==> config.mk <==
export PLATFORM = asap7
export DESIGN_NAME = irq_request_capture
export DESIGN_NICKNAME = d
export VERILOG_FILES = /design/src/rtl/pic_pkg.sv /design/src/rtl/irq_channel.sv /design/src/rtl/irq_request_capture.sv
export SDC_FILE = /design/constraint.sdc
export NUM_CORES = 1
export LEC_CHECK = 0
export ABC_AREA = 1
export BUFFER_PORTS_ARGS = -buffer_cell BUFx4_ASAP7_75t_R
export CAP_MARGIN = 20
export CORE_UTILIZATION = 50
export CORNER = WC
export CTS_CLUSTER_DIAMETER = 30
export DETAILED_ROUTE_END_ITERATION = 8
export MAX_ROUTING_LAYER = M5
export PLACE_DENSITY = 0.76
export SLEW_MARGIN = 20
export SYNTH_ARGS = -nofsm -noshare
export SYNTH_HDL_FRONTEND = slang
export SYNTH_SLANG_ARGS = --single-unit
==> constraint.sdc <==
# times in ps, capacitances in fF
create_clock -name clk -period 330 [get_ports clk]
set_clock_uncertainty 10 [all_clocks]
set_input_delay 66 -clock clk [delete_from_list [all_inputs] [get_ports clk]]
set_output_delay 66 -clock clk [all_outputs]
set_load 0.5 [all_outputs]
==> src/rtl/pic_pkg.sv <==
// Shared constants and helpers for the PIC request-capture datapath.
package pic_pkg;

    // Channel count used when no override is given.
    localparam int NUM_IRQ_DEFAULT = 8;

    // Trig_Mode encoding per channel.
    localparam logic TRIG_EDGE  = 1'b0;
    localparam logic TRIG_LEVEL = 1'b1;

    // Width of a channel index; a single channel still needs one bit.
    function automatic int idx_width(input int n);
        if (n <= 1) begin
            return 1;
        end else begin
            return $clog2(n);
        end
    endfunction

endpackage : pic_pkg

==> src/rtl/irq_channel.sv <==
// One interrupt request channel: pin synchroniser, edge re-arm flag and IRR bit.
module irq_channel
    import pic_pkg::*;
#(
    parameter int SYNC_STAGES = 2
) (
    input  logic clk,
    input  logic rst_n,
    input  logic pin_i,
    input  logic trig_mode_i,
    input  logic init_i,
    input  logic freeze_i,
    input  logic clr_i,
    output logic irr_o,
    output logic irr_next_o
);

    logic [SYNC_STAGES-1:0] sync_q;
    // Marks which synchroniser stages hold real pin samples since reset.
    logic [SYNC_STAGES-1:0] fill_q;
    logic                   armed_q;
    logic                   armed_d;
    logic                   irr_q;
    logic                   irr_d;
    logic                   s_s;
    logic                   fill_done_s;
    logic                   capture_s;

    assign s_s         = sync_q[SYNC_STAGES-1];
    assign fill_done_s = fill_q[SYNC_STAGES-1];

    // Synchronise the raw pin and track when the chain holds genuine samples.
    always_ff @(posedge clk or negedge rst_n) begin
        if (!rst_n) begin
            sync_q <= '0;
            fill_q <= '0;
        end else begin
            sync_q <= {sync_q[SYNC_STAGES-2:0], pin_i};
            fill_q <= {fill_q[SYNC_STAGES-2:0], 1'b1};
        end
    end

    // Edge capture only when unfrozen, in edge mode, with a high sample on an armed channel.
    always_comb begin
        capture_s = 1'b0;
        if ((trig_mode_i == TRIG_EDGE) && !freeze_i && s_s && armed_q) begin
            capture_s = 1'b1;
        end else begin
            capture_s = 1'b0;
        end
    end

    // Re-arm on a genuine low sample; a reset-time zero in the chain must not arm.
    always_comb begin
        armed_d = armed_q;
        if (init_i) begin
            armed_d = 1'b0;
        end else if (capture_s) begin
            armed_d = 1'b0;
        end else if (!s_s && fill_done_s) begin
            armed_d = 1'b1;
        end else begin
            armed_d = armed_q;
        end
    end

    // IRR next state: init, then clear, then freeze hold, then mode-specific sensing.
    always_comb begin
        irr_d = irr_q;
        if (init_i) begin
            irr_d = 1'b0;
        end else if (clr_i) begin
            irr_d = 1'b0;
        end else if (freeze_i) begin
            irr_d = irr_q;
        end else if (trig_mode_i == TRIG_LEVEL) begin
            irr_d = s_s;
        end else if (capture_s) begin
            irr_d = 1'b1;
        end else if (!s_s) begin
            irr_d = 1'b0;
        end else begin
            irr_d = irr_q;
        end
    end

    // Register the arm flag and the IRR bit.
    always_ff @(posedge clk or negedge rst_n) begin
        if (!rst_n) begin
            armed_q <= 1'b0;
            irr_q   <= 1'b0;
        end else begin
            armed_q <= armed_d;
            irr_q   <= irr_d;
        end
    end

    assign irr_o      = irr_q;
    assign irr_next_o = irr_d;

endmodule : irq_channel

==> src/rtl/irq_request_capture.sv <==
// Interrupt Request Register: per-channel capture, acknowledge clear decode and pending flag.
module irq_request_capture
    import pic_pkg::*;
#(
    parameter int NUM_IRQ     = NUM_IRQ_DEFAULT,
    parameter int SYNC_STAGES = 2,
    parameter int IDX_W       = idx_width(NUM_IRQ)
) (
    input  logic               clk,
    input  logic               rst_n,
    input  logic [NUM_IRQ-1:0] Int_Req_Pins,
    input  logic [NUM_IRQ-1:0] Trig_Mode,
    input  logic               Init,
    input  logic               Freeze,
    input  logic               Clr_Valid,
    input  logic [IDX_W-1:0]   Clr_Index,
    output logic [NUM_IRQ-1:0] Int_Req_Reg,
    output logic               Int_Pending
);

    logic [NUM_IRQ-1:0] clr_vec_s;
    logic [NUM_IRQ-1:0] irr_next_s;
    logic [31:0]        clr_idx_ext_s;
    logic               pending_q;
    logic               pending_d;

    assign clr_idx_ext_s = 32'(Clr_Index);

    // One-hot clear decode; indices at or above NUM_IRQ select nothing.
    always_comb begin
        clr_vec_s = '0;
        for (int i = 0; i < NUM_IRQ; i++) begin
            if (Clr_Valid && (clr_idx_ext_s == 32'(i))) begin
                clr_vec_s[i] = 1'b1;
            end else begin
                clr_vec_s[i] = 1'b0;
            end
        end
    end

    for (genvar g = 0; g < NUM_IRQ; g++) begin : g_chan
        irq_channel #(
            .SYNC_STAGES (SYNC_STAGES)
        ) u_chan (
            .clk         (clk),
            .rst_n       (rst_n),
            .pin_i       (Int_Req_Pins[g]),
            .trig_mode_i (Trig_Mode[g]),
            .init_i      (Init),
            .freeze_i    (Freeze),
            .clr_i       (clr_vec_s[g]),
            .irr_o       (Int_Req_Reg[g]),
            .irr_next_o  (irr_next_s[g])
        );
    end

    // Pending is built from the IRR next state so it moves on the same edge as IRR.
    always_comb begin
        pending_d = 1'b0;
        if (|irr_next_s) begin
            pending_d = 1'b1;
        end else begin
            pending_d = 1'b0;
        end
    end

    // Register the pending flag.
    always_ff @(posedge clk or negedge rst_n) begin
        if (!rst_n) begin
            pending_q <= 1'b0;
        end else begin
            pending_q <= pending_d;
        end
    end

    assign Int_Pending = pending_q;

endmodule : irq_request_capture

Yosys cells after proc, flatten, opt, wreduce, memory -nomap -nowiden
Cells that the tools add are included.

cells by class
  eq/ne operators = 7
  muxes and demuxes = 89
  bitwise gates (word level) = 8
  reduce and logical (&&, ||, !) cells = 59

operators by type and width
  kind                  count
  $mux W1               89
  $logic_and A1 B1 Y1   40
  $logic_not A32 Y1     1
  $reduce_bool A3 Y1    8
  $eq A3 B3 Y1 const B  4
  $logic_not A1 Y1      9
  $not A1 Y1            8
  $reduce_or A8 Y1      1
  $eq A3 B2 Y1 const B  2
  $eq A3 B1 Y1 const B  1

word-level totals
  flip-flop bits (word level) = 49
  input port bits = 24

Depth between registers and ports, before layout
Gate-level depths: netlist (run 1).

  word-level depth = 12
  gate-level depth with buffers = 8
  gate-level depth less buffers = 7

Modules after synthesis
Synthesis (run 1) repeated with hierarchy kept, for this count alone.

second synthesis, totals
  cells, all modules = 229
  area total of the unflattened synthesis = 34.934 µm²

by module, submodules not included
  module               instances  cells each  area each (µm²)  sequential area each (µm²)
  irq_channel          8          26          4.082            2.274
  irq_request_capture  1          21          2.274            0.379

Worst setup path after synthesis (run 1)
Ideal clock, no wire load.

  path kind = flip-flop to flip-flop
  start point = register g_chan[4].u_chan.sync_q[1]
  end point = register pending_q (netlist: Int_Pending)
  library setup time = 35.5 ps
  arrival time = 242.1 ps
  data required time = 284.5 ps
  path slack = 42.4 ps
  cell stages (with the launch flop) = 7
  period minus slack after synthesis = 287.6 ps
  cells stage by stage = DFFASRHQNx1 -> INVx1 -> OA21x2 -> OAI21x1 -> NAND2x1 -> NOR2x1 -> NAND2x2

on the way
  longest elaborated chain between the ends = 10
  elaborated cells on any way between the ends = 11
  classes of those cells = mux (8); reduce/logical (3)

RTL lines
  what                               RTL line                   RTL
  start, declared                    irq_channel.sv:18          logic [SYNC_STAGES-1:0] sync_q;
  start signal, assigned             irq_channel.sv:38          sync_q <= {sync_q[SYNC_STAGES-2:0], pin_i};
  $logic_and A1 B1 Y1 (2 in series)  irq_channel.sv:46          if ((trig_mode_i == TRIG_EDGE) && !freeze_i && s_s && armed_q) begin
  $mux W1                            irq_channel.sv:46
  $mux W1                            irq_channel.sv:78          end else if (capture_s) begin
  $mux W1 (*)                        irq_channel.sv:76          end else if (trig_mode_i == TRIG_LEVEL) begin
  $mux W1 (*)                        irq_channel.sv:74          end else if (freeze_i) begin
  $mux W1 (*)                        irq_channel.sv:72          end else if (clr_i) begin
  $mux W1 (*)                        irq_channel.sv:70          if (init_i) begin
  $reduce_or A8 Y1 (*)               irq_request_capture.sv:60  if (|irr_next_s) begin
  $mux W1 (*)                        irq_request_capture.sv:60
  net pending_d                      irq_request_capture.sv:25  logic pending_d;
  end signal, assigned               irq_request_capture.sv:72  pending_q <= pending_d;
  end, declared                      irq_request_capture.sv:24  logic pending_q;

The timed path passes the listed nets; every way through them passes the cells marked *.
A chain may end at the register's enable or synchronous reset.

Final worst setup path (run 1)
  start point = register g_chan[2].u_chan.irr_q
  end point = output port Int_Req_Reg[2]

RTL lines
  what                    RTL line                   RTL
  start, declared         irq_channel.sv:23          logic irr_q;
  start signal, assigned  irq_channel.sv:94          irr_q <= irr_d;
  end, declared           irq_request_capture.sv:17  output logic [NUM_IRQ-1:0] Int_Req_Reg,

No word-level cell between the ends.

==> results.py, run 1 <==
metrics = {
    "global_routing": {
        "overflow": 0,
        "globalRouteTotalUtil": 0.0826,
        "grt_pass1_wl_um": 682,
        "grt_pass1_vias": 1669,
        "grt_max_degree": 36,
    },
    "finish": {
        "syn_to_final_growth_pct": 27.5,
        "regArea_um2": 13.3,
        "final_common_cell": "INVx1",
        "fillCellCount": 274,
        "antenna_cells": 0,
        "nets": 278,
        "drive_gt1_frac": 0.278,
        "mostFrequentLayoutCells": "INVx1, TIEHIx1, DFFASRHQNx1",
        "multiInputGateArea_um2": 8.50,
    },
    "setup_path": {
        "reg2reg_slack_ps": 18,
        "crit_family": "flip-flops",
        "path_cells": "INVx1, BUFx4",
        "path_buf_inv": 2,
        "crit_fanout": 2,
        "cp.required_ps": 254,
        "timing.rr.start": "g_chan[3].u_chan.sync_q[1]$_DFF_PN0_",
        "criticalPathCategory": "register to output pin",
        "crit_start": "g_chan[2].u_chan.irr_o$_DFF_PN0_",
        "slowest_stage": "DFFASRHQNx1",
        "end_kind": "output pin",
        "rr_worst_depth": 7,
        "reg2reg_to": "Int_Pending$_DFF_PN0_",
        "crit_path_start_kind": "register",
        "worstPathArrival_ps": 243,
        "cp_slowest_stage_delay_ps": 96,
    },
    "timing": {
        "finalSetupViolations": 0,
        "holdWs_ps": 7.25,
        "slew_headroom": 0.608,
        "tightest_slew_ps": 126,
        "rsz0062_at_grt": "false",
        "fin_ws_ps": 11.4,
        "final_hold_viol_count": 0,
        "clock.fmax_mhz": 3140,
        "min_period_over_period": 0.965,
        "period_minus_slack_ps": 319,
        "drv_slew": 0,
    },
    "yosys": {
        "synthCells": 177,
        "syn_avg_cell_area_um2": 0.144,
        "synth_area_um2": 25.5,
        "ys_types": 19,
        "yosysWarningCount": 1,
        "yosysSeqAreaShare": 0.521,
        "yosys_register_bits": 35,
    },
    "placed_design": {
        "gp_congestion": 0.570,
        "detailedPlace.worstSlack_ps": -7.75,
        "dp_hpwl_um": 307,
        "port_buffers": 32,
    },
    "die": {
        "core_um2": 49.7,
        "rows": 26,
        "fp.dieW_um": 9.14,
        "initial_core_util": 0.513,
        "ios": 33,
        "die_h_um": 9.14,
        "die_area_um2": 83.5,
    },
    "pwr": {
        "max-vdd-ir-drop_mv": 1.47,
        "leakagePower_nw": 291,
        "p_per_area_nw_per_um2": 5660,
    },
    "drt": {
        "first_pass_iters": 3,
        "routed-wl-m4_um": 26,
        "drt-m2-wl_um": 145,
        "wl_m3_um": 199,
        "drt_iter0_drc": 11,
        "vias": 1597,
        "via_per_inst": 5.20,
        "wl_per_cell_um": 1.26,
        "routed_wl_um": 388,
        "drcViolationCount": 0,
        "ant_nets": 0,
    },
    "hold_path": {
        "hold_class": "primary input to register",
        "min_path_cells": 2,
        "whs_endpoint": "g_chan[1].u_chan.sync_q[0]$_DFF_PN0_",
        "worstHoldStart": "Int_Req_Pins[1]",
    },
    "cts": {
        "cts_setup_buffers": 0,
        "cts_tree": "done",
        "cts-root-buf": "BUFx2",
        "cts_buffers": 5,
        "h-tree-depth": 2,
        "clockBufferDepth": 2,
        "clk_pin_slew_worst_paths_ps": 52,
        "clkLatencyLatePin_ps": 77,
        "clock-sinks": 35,
    },
    "outcome": {
        "status": "finished clean",
    },
    "run": {
        "maxCapViolCount": 0,
    },
}
through the flow:
stage                     power [mW]  cell area (µm²)   util  std cells  setup TNS, ps
after floorplan                0.110             27.0      -        212              0
after global placement         0.122             31.0  0.624        290          -4.90
after detailed placement       0.122             31.0  0.624        290          -7.75
after CTS                      0.185             32.5  0.654        307              0
after global routing           0.191             32.5  0.654        307              0
final                          0.184             32.5  0.654        307              0
kinds of logic after synthesis:
logic type / synth area share
buffers and inverters: 0.144
and+or+nand+nor: 0.197
DFF: 0.521
AOI/OAI and AO/OA: 0.137
other: 0.00172
power by group:
part	internal (mW)	total (mW)	leakage, nW	switching [mW]
registers	0.0778	0.0804	79.8	0.00253
clock network	0.0310	0.0628	13.3	0.0318
logic	0.0184	0.0407	198	0.0221
cell type report:
type,count,area share
tie,36,0.0485
clock buffer,7,0.0229
multi-input combinational,84,0.262
clock inverter,1,0.00224
tap,52,0.0467
sequential,35,0.408
inverter,47,0.0794
timing repair buffer,45,0.130
synthesized netlist by cell type:
cell         count  share of area
INVx1           42          0.072
DFFASRHQNx1     35           0.52
OAI21x1         15          0.069
NOR2x1          13          0.045
NAND2x1         12          0.041
AND3x1           8          0.027
AO21x1           8          0.027
AOI21x1          8          0.037
BUFx2            8          0.023
NAND2x2          8          0.046
OR3x1            8          0.027
AND2x2           3          0.010
BUFx12f          2          0.021
INVx2            2         0.0046
CKINVDCx16       1          0.017
INVx3            1         0.0029
INVx5            1         0.0040
OA21x2           1         0.0040
TIEHIx1          1         0.0017
worst reg2reg max path, delay by kind of cell (launching register included):
kind	cells	stage delay, ps
AO/OA/AOI/OAI	1	21
buffers and inverters	1	41
AND/OR/NAND/NOR	5	105
flip-flops	1	107
layer usage:
metal	track usage	vias to the layer above	part of all wire
M4	0.0259	21	0.067
M7	-	-	0
M2	0.125	871	0.37
M1	-	638	-
M6	-	0	0
M5	0.0260	0	0.044
M3	0.133	67	0.51
registers in the layout, indices dropped and copies added (netlist names):
| name | cells |
|---|---|
| Int_Pending | 1 |
| g_chan.u_chan.fill_q | 2 |
| g_chan.u_chan.armed_q | 8 |
| g_chan.u_chan.sync_q | 16 |
| g_chan.u_chan.irr_o | 8 |
repair_timing:
action | 4_1_cts | 5_1_grt
endpoints found under the setup margin | 0 | 1
hold buffers | 9 | 0
resized for setup | 0 | 1
endpoints found under the hold margin | 43 | 0
worst max-delay path by stage:
stage	endpoint	slack [ps]	depth (start not counted)
floorplan	Int_Pending$_DFF_PN0_	42	6
global placement	Int_Pending$_DFF_PN0_	-5	8
detailed placement	Int_Pending$_DFF_PN0_	-8	8
CTS	Int_Req_Reg[6]	9	2
global route	Int_Req_Reg[6]	2	2
finish	Int_Req_Reg[2]	11	2
(Power assumes the default switching activity.)
==> inputs of run 2 (changes only) <==
Settings changed: REMOVE_ABC_BUFFERS from default to 1, SLEW_MARGIN 20 to default.
==> results.py, run 2 (synthesis results as in run 1) <==
metrics = {
    "outcome": {
        "status": "finished clean",
    },
    "cts": {
        "clk_pin_slew_worst_paths_ps": 52,
        "clock-sinks": 35,
        "cts_setup_buffers": 0,
        "cts_tree": "done",
        "cts-root-buf": "BUFx2",
        "clkLatencyLatePin_ps": 76,
        "h-tree-depth": 2,
        "cts_buffers": 5,
        "cts_resized": 0,
        "clockBufferDepth": 2,
    },
    "timing": {
        "finalSetupViolations": 0,
        "period_minus_slack_ps": 315,
        "clock.fmax_mhz": 3170,
        "min_period_over_period": 0.955,
        "slew_headroom": 0.598,
        "final.setup.tns_ps": 0,
        "fin_ws_ps": 14.9,
        "drv_slew": 0,
        "final_hold_viol_count": 0,
        "tightest_slew_ps": 129,
        "holdWs_ps": 8.01,
        "rsz0062_at_grt": "false",
    },
    "setup_path": {
        "cp_slowest_stage_delay_ps": 94,
        "cp.required_ps": 254,
        "worstPathArrival_ps": 239,
        "crit_path_start_kind": "register",
        "end_kind": "output pin",
        "crit_family": "flip-flops",
        "criticalPathCategory": "register to output pin",
        "path_buf_inv": 2,
        "slowest_stage": "DFFASRHQNx1",
        "path_cells": "INVx1, BUFx4",
        "crit_fanout": 2,
    },
    "die": {
        "core_um2": 49.7,
        "ios": 33,
        "die_area_um2": 83.5,
        "die_h_um": 9.14,
        "rows": 26,
        "initial_core_util": 0.513,
        "fp.dieW_um": 9.14,
    },
    "finish": {
        "drive_gt1_frac": 0.286,
        "antenna_cells": 0,
        "mostFrequentLayoutCells": "INVx1, TIEHIx1, DFFASRHQNx1",
        "fillCellCount": 282,
        "regArea_um2": 13.3,
        "final_common_cell": "INVx1",
        "syn_to_final_growth_pct": 29.7,
        "nets": 282,
        "largest_reg_flops": 16,
        "multiInputGateArea_um2": 8.50,
        "largest-register": "g_chan.u_chan.sync_q",
    },
    "hold_path": {
        "hold_class": "primary input to register",
    },
    "drt": {
        "vias": 1592,
        "drcViolationCount": 0,
        "drt_iter0_drc": 26,
        "first_pass_iters": 3,
        "wl_per_cell_um": 1.22,
        "ant_nets": 0,
        "routed_wl_um": 379,
        "via_per_inst": 5.12,
    },
    "placed_design": {
        "gp_congestion": 0.563,
        "detailedPlace.worstSlack_ps": -1.01,
        "dp_hpwl_um": 302,
        "port_buffers": 32,
    },
    "pwr": {
        "p_per_area_nw_per_um2": 5920,
        "leakagePower_nw": 303,
        "max-vdd-ir-drop_mv": 1.70,
    },
    "run": {
        "maxCapViolCount": 0,
    },
    "global_routing": {
        "grt_pass1_wl_um": 665,
        "globalRouteTotalUtil": 0.0802,
        "overflow": 0,
        "grt_max_degree": 36,
        "grt_pass1_vias": 1584,
    },
}
## run 2: cell types whose count changed in the layout (fill, tap and decap cells not counted), sizes merged
cell and change:
BUF +5, INV -1
## run 2: what timing repair did
item | in CTS | in global routing
endpoints found under the hold margin | 43 | 0
setup endpoints to repair | 0 | 0
hold buffers | 9 | 0
## run 2: cell type report
type,instances,area share
Clock buffer,8,0.0295
Inverter,47,0.0776
Multi-Input combinational cell,84,0.257
Sequential cell,35,0.401
Tap cell,52,0.0459
Tie cell,36,0.0476
Timing Repair Buffer,49,0.141
## run 2: worst reg2reg max path, stage by stage, from the launching register on
cell,delay [ps]
DFFASRHQNx1,104
INVx1,35
OA21x2,42
OAI21x1,19
NAND2x1,26
NOR2x1,28
NAND2x2,21
## run 2: per-stage QoR
stage                     power [mW]   util  cell area [µm²]  std cells
after floorplan                0.106      -             25.9        202
after global placement         0.123  0.633             31.4        294
after detailed placement       0.123  0.633             31.4        294
after CTS                      0.197  0.666             33.1        311
after global routing           0.203  0.666             33.1        311
final                          0.196  0.666             33.1        311
## run 2: worst paths after layout
check                                                       end  depth (start not counted)  slack [ps]                                  from
hold / removal             g_chan[5].u_chan.sync_q[0]$_DFF_PN0_                          2           8                       Int_Req_Pins[5]
max in group asynchronous  g_chan[3].u_chan.armed_q$_DFFE_PN0P_                          2         249                                 rst_n
hold reg to reg            g_chan[7].u_chan.sync_q[1]$_DFF_PN0_                          1          50  g_chan[7].u_chan.sync_q[0]$_DFF_PN0_
setup / recovery                                 Int_Req_Reg[5]                          2          15      g_chan[5].u_chan.irr_o$_DFF_PN0_
setup reg to reg                          Int_Pending$_DFF_PN0_                          6          20  g_chan[4].u_chan.sync_q[1]$_DFF_PN0_
min in group asynchronous  g_chan[2].u_chan.armed_q$_DFFE_PN0P_                          2          14                                 rst_n
## run 2: where the power goes
part           total [mW]  switching [mW]  internal, mW
Combinational      0.0416          0.0222        0.0192
Clock              0.0738          0.0319        0.0419
Sequential         0.0804         0.00250        0.0778
## run 2: layer usage
| layer | GRT usage | wire, µm | up-vias |
|---|---|---|---|
| M1 | - | - | 646 |
| M2 | 0.136 | 149 | 859 |
| M3 | 0.119 | 187 | 64 |
| M4 | 0.0206 | 22 | 23 |
| M5 | 0.0270 | 19 | 0 |
| M6 | - | 0 | 0 |
| M7 | - | 0 | - |
==> inputs of run 3 (changes only) <==
Settings changed: ABC_AREA 1 to default, CTS_BUF_LIST from default to BUFx8_ASAP7_75t_R, PLACE_DENSITY 0.76 to 0.77.
==> results.py, run 3 <==
metrics = {
    "timing": {
        "final_hold_viol_count": 0,
        "tightest_slew_ps": 129,
        "min_period_over_period": 0.918,
        "clock.fmax_mhz": 3300,
        "final.setup.tns_ps": 0,
        "finalSetupViolations": 0,
        "slew_headroom": 0.596,
        "rsz0062_at_grt": "false",
        "period_minus_slack_ps": 303,
        "drv_slew": 0,
    },
    "finish": {
        "largest_reg_flops": 16,
        "antenna_cells": 0,
        "nets": 250,
        "final_common_cell": "INVx1",
        "mostFrequentLayoutCells": "INVx1, TIEHIx1, DFFASRHQNx1",
        "post-route-util": 0.699,
        "largest-register": "g_chan.u_chan.sync_q",
        "instances_no_fill": 275,
        "syn_to_final_growth_pct": 32.7,
        "drive_gt1_frac": 0.251,
    },
    "yosys": {
        "ys_types": 20,
        "ys_top_cells_by_count": "INVx1, DFFASRHQNx1, AO21x1",
        "synth_area_um2": 23.0,
        "syn_avg_cell_area_um2": 0.155,
        "synthCells": 149,
        "synth.most_common_cell": "INVx1",
        "yosysTopAreaCellShare": 0.576,
        "ys.flop_type": "DFFASRHQNx1",
        "synthTopCellsByArea": "DFFASRHQNx1, AO21x1, INVx1",
        "yosysWarningCount": 1,
        "synthArstFlopShare": 1.00,
        "synth.largest_area_cell": "DFFASRHQNx1",
        "yosysSeqAreaShare": 0.576,
        "yosys_register_bits": 35,
    },
    "hold_path": {
        "hold_class": "primary input to register",
    },
    "drt": {
        "vias": 1546,
        "wl_per_cell_um": 1.41,
        "first_pass_iters": 2,
        "ant_nets": 0,
        "via_per_inst": 5.62,
        "routed_wl_um": 387,
        "drcViolationCount": 0,
        "drt_iter0_drc": 23,
    },
    "placed_design": {
        "dpl.cell_count": 261,
        "dp_hpwl_um": 303,
        "port_buffers": 32,
        "gp_congestion": 0.602,
    },
    "die": {
        "die_area_um2": 77.2,
        "rows": 24,
        "ios": 33,
        "initial_core_util": 0.526,
        "die_h_um": 8.79,
        "fp.dieW_um": 8.79,
        "core_um2": 43.7,
    },
    "cts": {
        "clk_pin_slew_worst_paths_ps": 21,
        "cts-root-buf": "BUFx8",
        "clkLatencyLatePin_ps": 66,
        "h-tree-depth": 2,
        "cts_tree": "done",
        "cts_buffers": 5,
        "clockBufferDepth": 2,
        "clock-sinks": 35,
        "cts_resized": 0,
        "cts_setup_buffers": 0,
        "holdBufCountCts": 0,
    },
    "setup_path": {
        "rr_worst_depth": 4,
        "cp.required_ps": 254,
        "path_cells": "INVx1, BUFx4",
        "worstPathArrival_ps": 227,
        "worstSetupPathDepth": 2,
        "crit_family": "flip-flops",
        "crit_start": "g_chan[0].u_chan.irr_o$_DFF_PN0_",
        "cp_slowest_stage_delay_ps": 101,
        "reg2reg_slack_ps": 38,
        "crit_fanout": 2,
        "timing.rr.start": "g_chan[4].u_chan.armed_q$_DFFE_PN0P_",
        "path_buf_inv": 2,
        "criticalPathCategory": "register to output pin",
        "end_kind": "output pin",
        "reg2reg_to": "Int_Pending$_DFF_PN0_",
        "critPathCapture": "Int_Req_Reg[0]",
        "crit_path_start_kind": "register",
        "slowest_stage": "DFFASRHQNx1",
    },
    "run": {
        "maxCapViolCount": 0,
    },
    "outcome": {
        "status": "finished clean",
    },
    "global_routing": {
        "grt_pass1_wl_um": 642,
        "grt_pass1_vias": 1473,
        "overflow": 0,
        "grt_max_degree": 36,
        "globalRouteTotalUtil": 0.0869,
    },
    "pwr": {
        "p_per_area_nw_per_um2": 6780,
        "leakagePower_nw": 273,
        "max-vdd-ir-drop_mv": 1.91,
    },
}
run 3: worst min path at each step:
stage | from | end | slack, ps | depth (start not counted)
after global routing | Int_Req_Pins[2] | g_chan[2].u_chan.sync_q[0]$_DFF_PN0_ | 0.6 | 1
after floorplan | rst_n | Int_Pending$_DFF_PN0_ | 28 | 0
final | Int_Req_Pins[3] | g_chan[3].u_chan.sync_q[0]$_DFF_PN0_ | 2 | 1
after global placement | g_chan[0].u_chan.sync_q[0]$_DFF_PN0_ | g_chan[0].u_chan.sync_q[1]$_DFF_PN0_ | 57 | 1
after detailed placement | g_chan[5].u_chan.sync_q[0]$_DFF_PN0_ | g_chan[5].u_chan.sync_q[1]$_DFF_PN0_ | 58 | 1
after CTS | Int_Req_Pins[0] | g_chan[0].u_chan.sync_q[0]$_DFF_PN0_ | 1 | 1
run 3: metrics by stage:
step | cell area, µm² | hold WS [ps] | power [mW] | setup WS (ps)
after global routing | 30.6 | 0.571 | 0.214 | 22.5
after global placement | 28.9 | 57.5 | 0.119 | 2.78
final | 30.6 | 1.87 | 0.207 | 27.1
after floorplan | 23.5 | 27.8 | 0.102 | 47.5
after CTS | 30.1 | 1.43 | 0.207 | 26.1
after detailed placement | 28.9 | 58.2 | 0.120 | -2.13
run 3: where the power goes:
part           switching (mW)  internal, mW  total, mW
combinational          0.0168        0.0182     0.0353
clock                  0.0316        0.0565     0.0881
sequential            0.00381        0.0800     0.0838
run 3: area by class of cell:
cell class | instances | area [µm²]
Inverter | 40 | 1.87
Clock buffer | 7 | 1.22
Tie cell | 36 | 1.57
Fill cell | 236 | 13.2
Tap cell | 48 | 1.40
Clock inverter | 1 | 0.0437
Sequential cell | 35 | 13.3
Timing Repair Buffer | 47 | 4.40
Multi-Input combinational cell | 61 | 6.78
run 3: kinds of logic after synthesis:
family | after synthesis | synth area share
simple gates | 15 | 0.0665
buf+inv | 52 | 0.127
compound gates | 46 | 0.228
other cells | 1 | 0.00190
flops | 35 | 0.576
run 3: per-layer routing:
metal / up-vias / track usage / wire length (µm)
M5: 0 / 0.0286 / 19
M2: 825 / 0.136 / 137
M6: 0 / - / 0
M3: 100 / 0.134 / 195
M1: 595 / - / -
M7: - / - / 0
M4: 26 / 0.0284 / 35
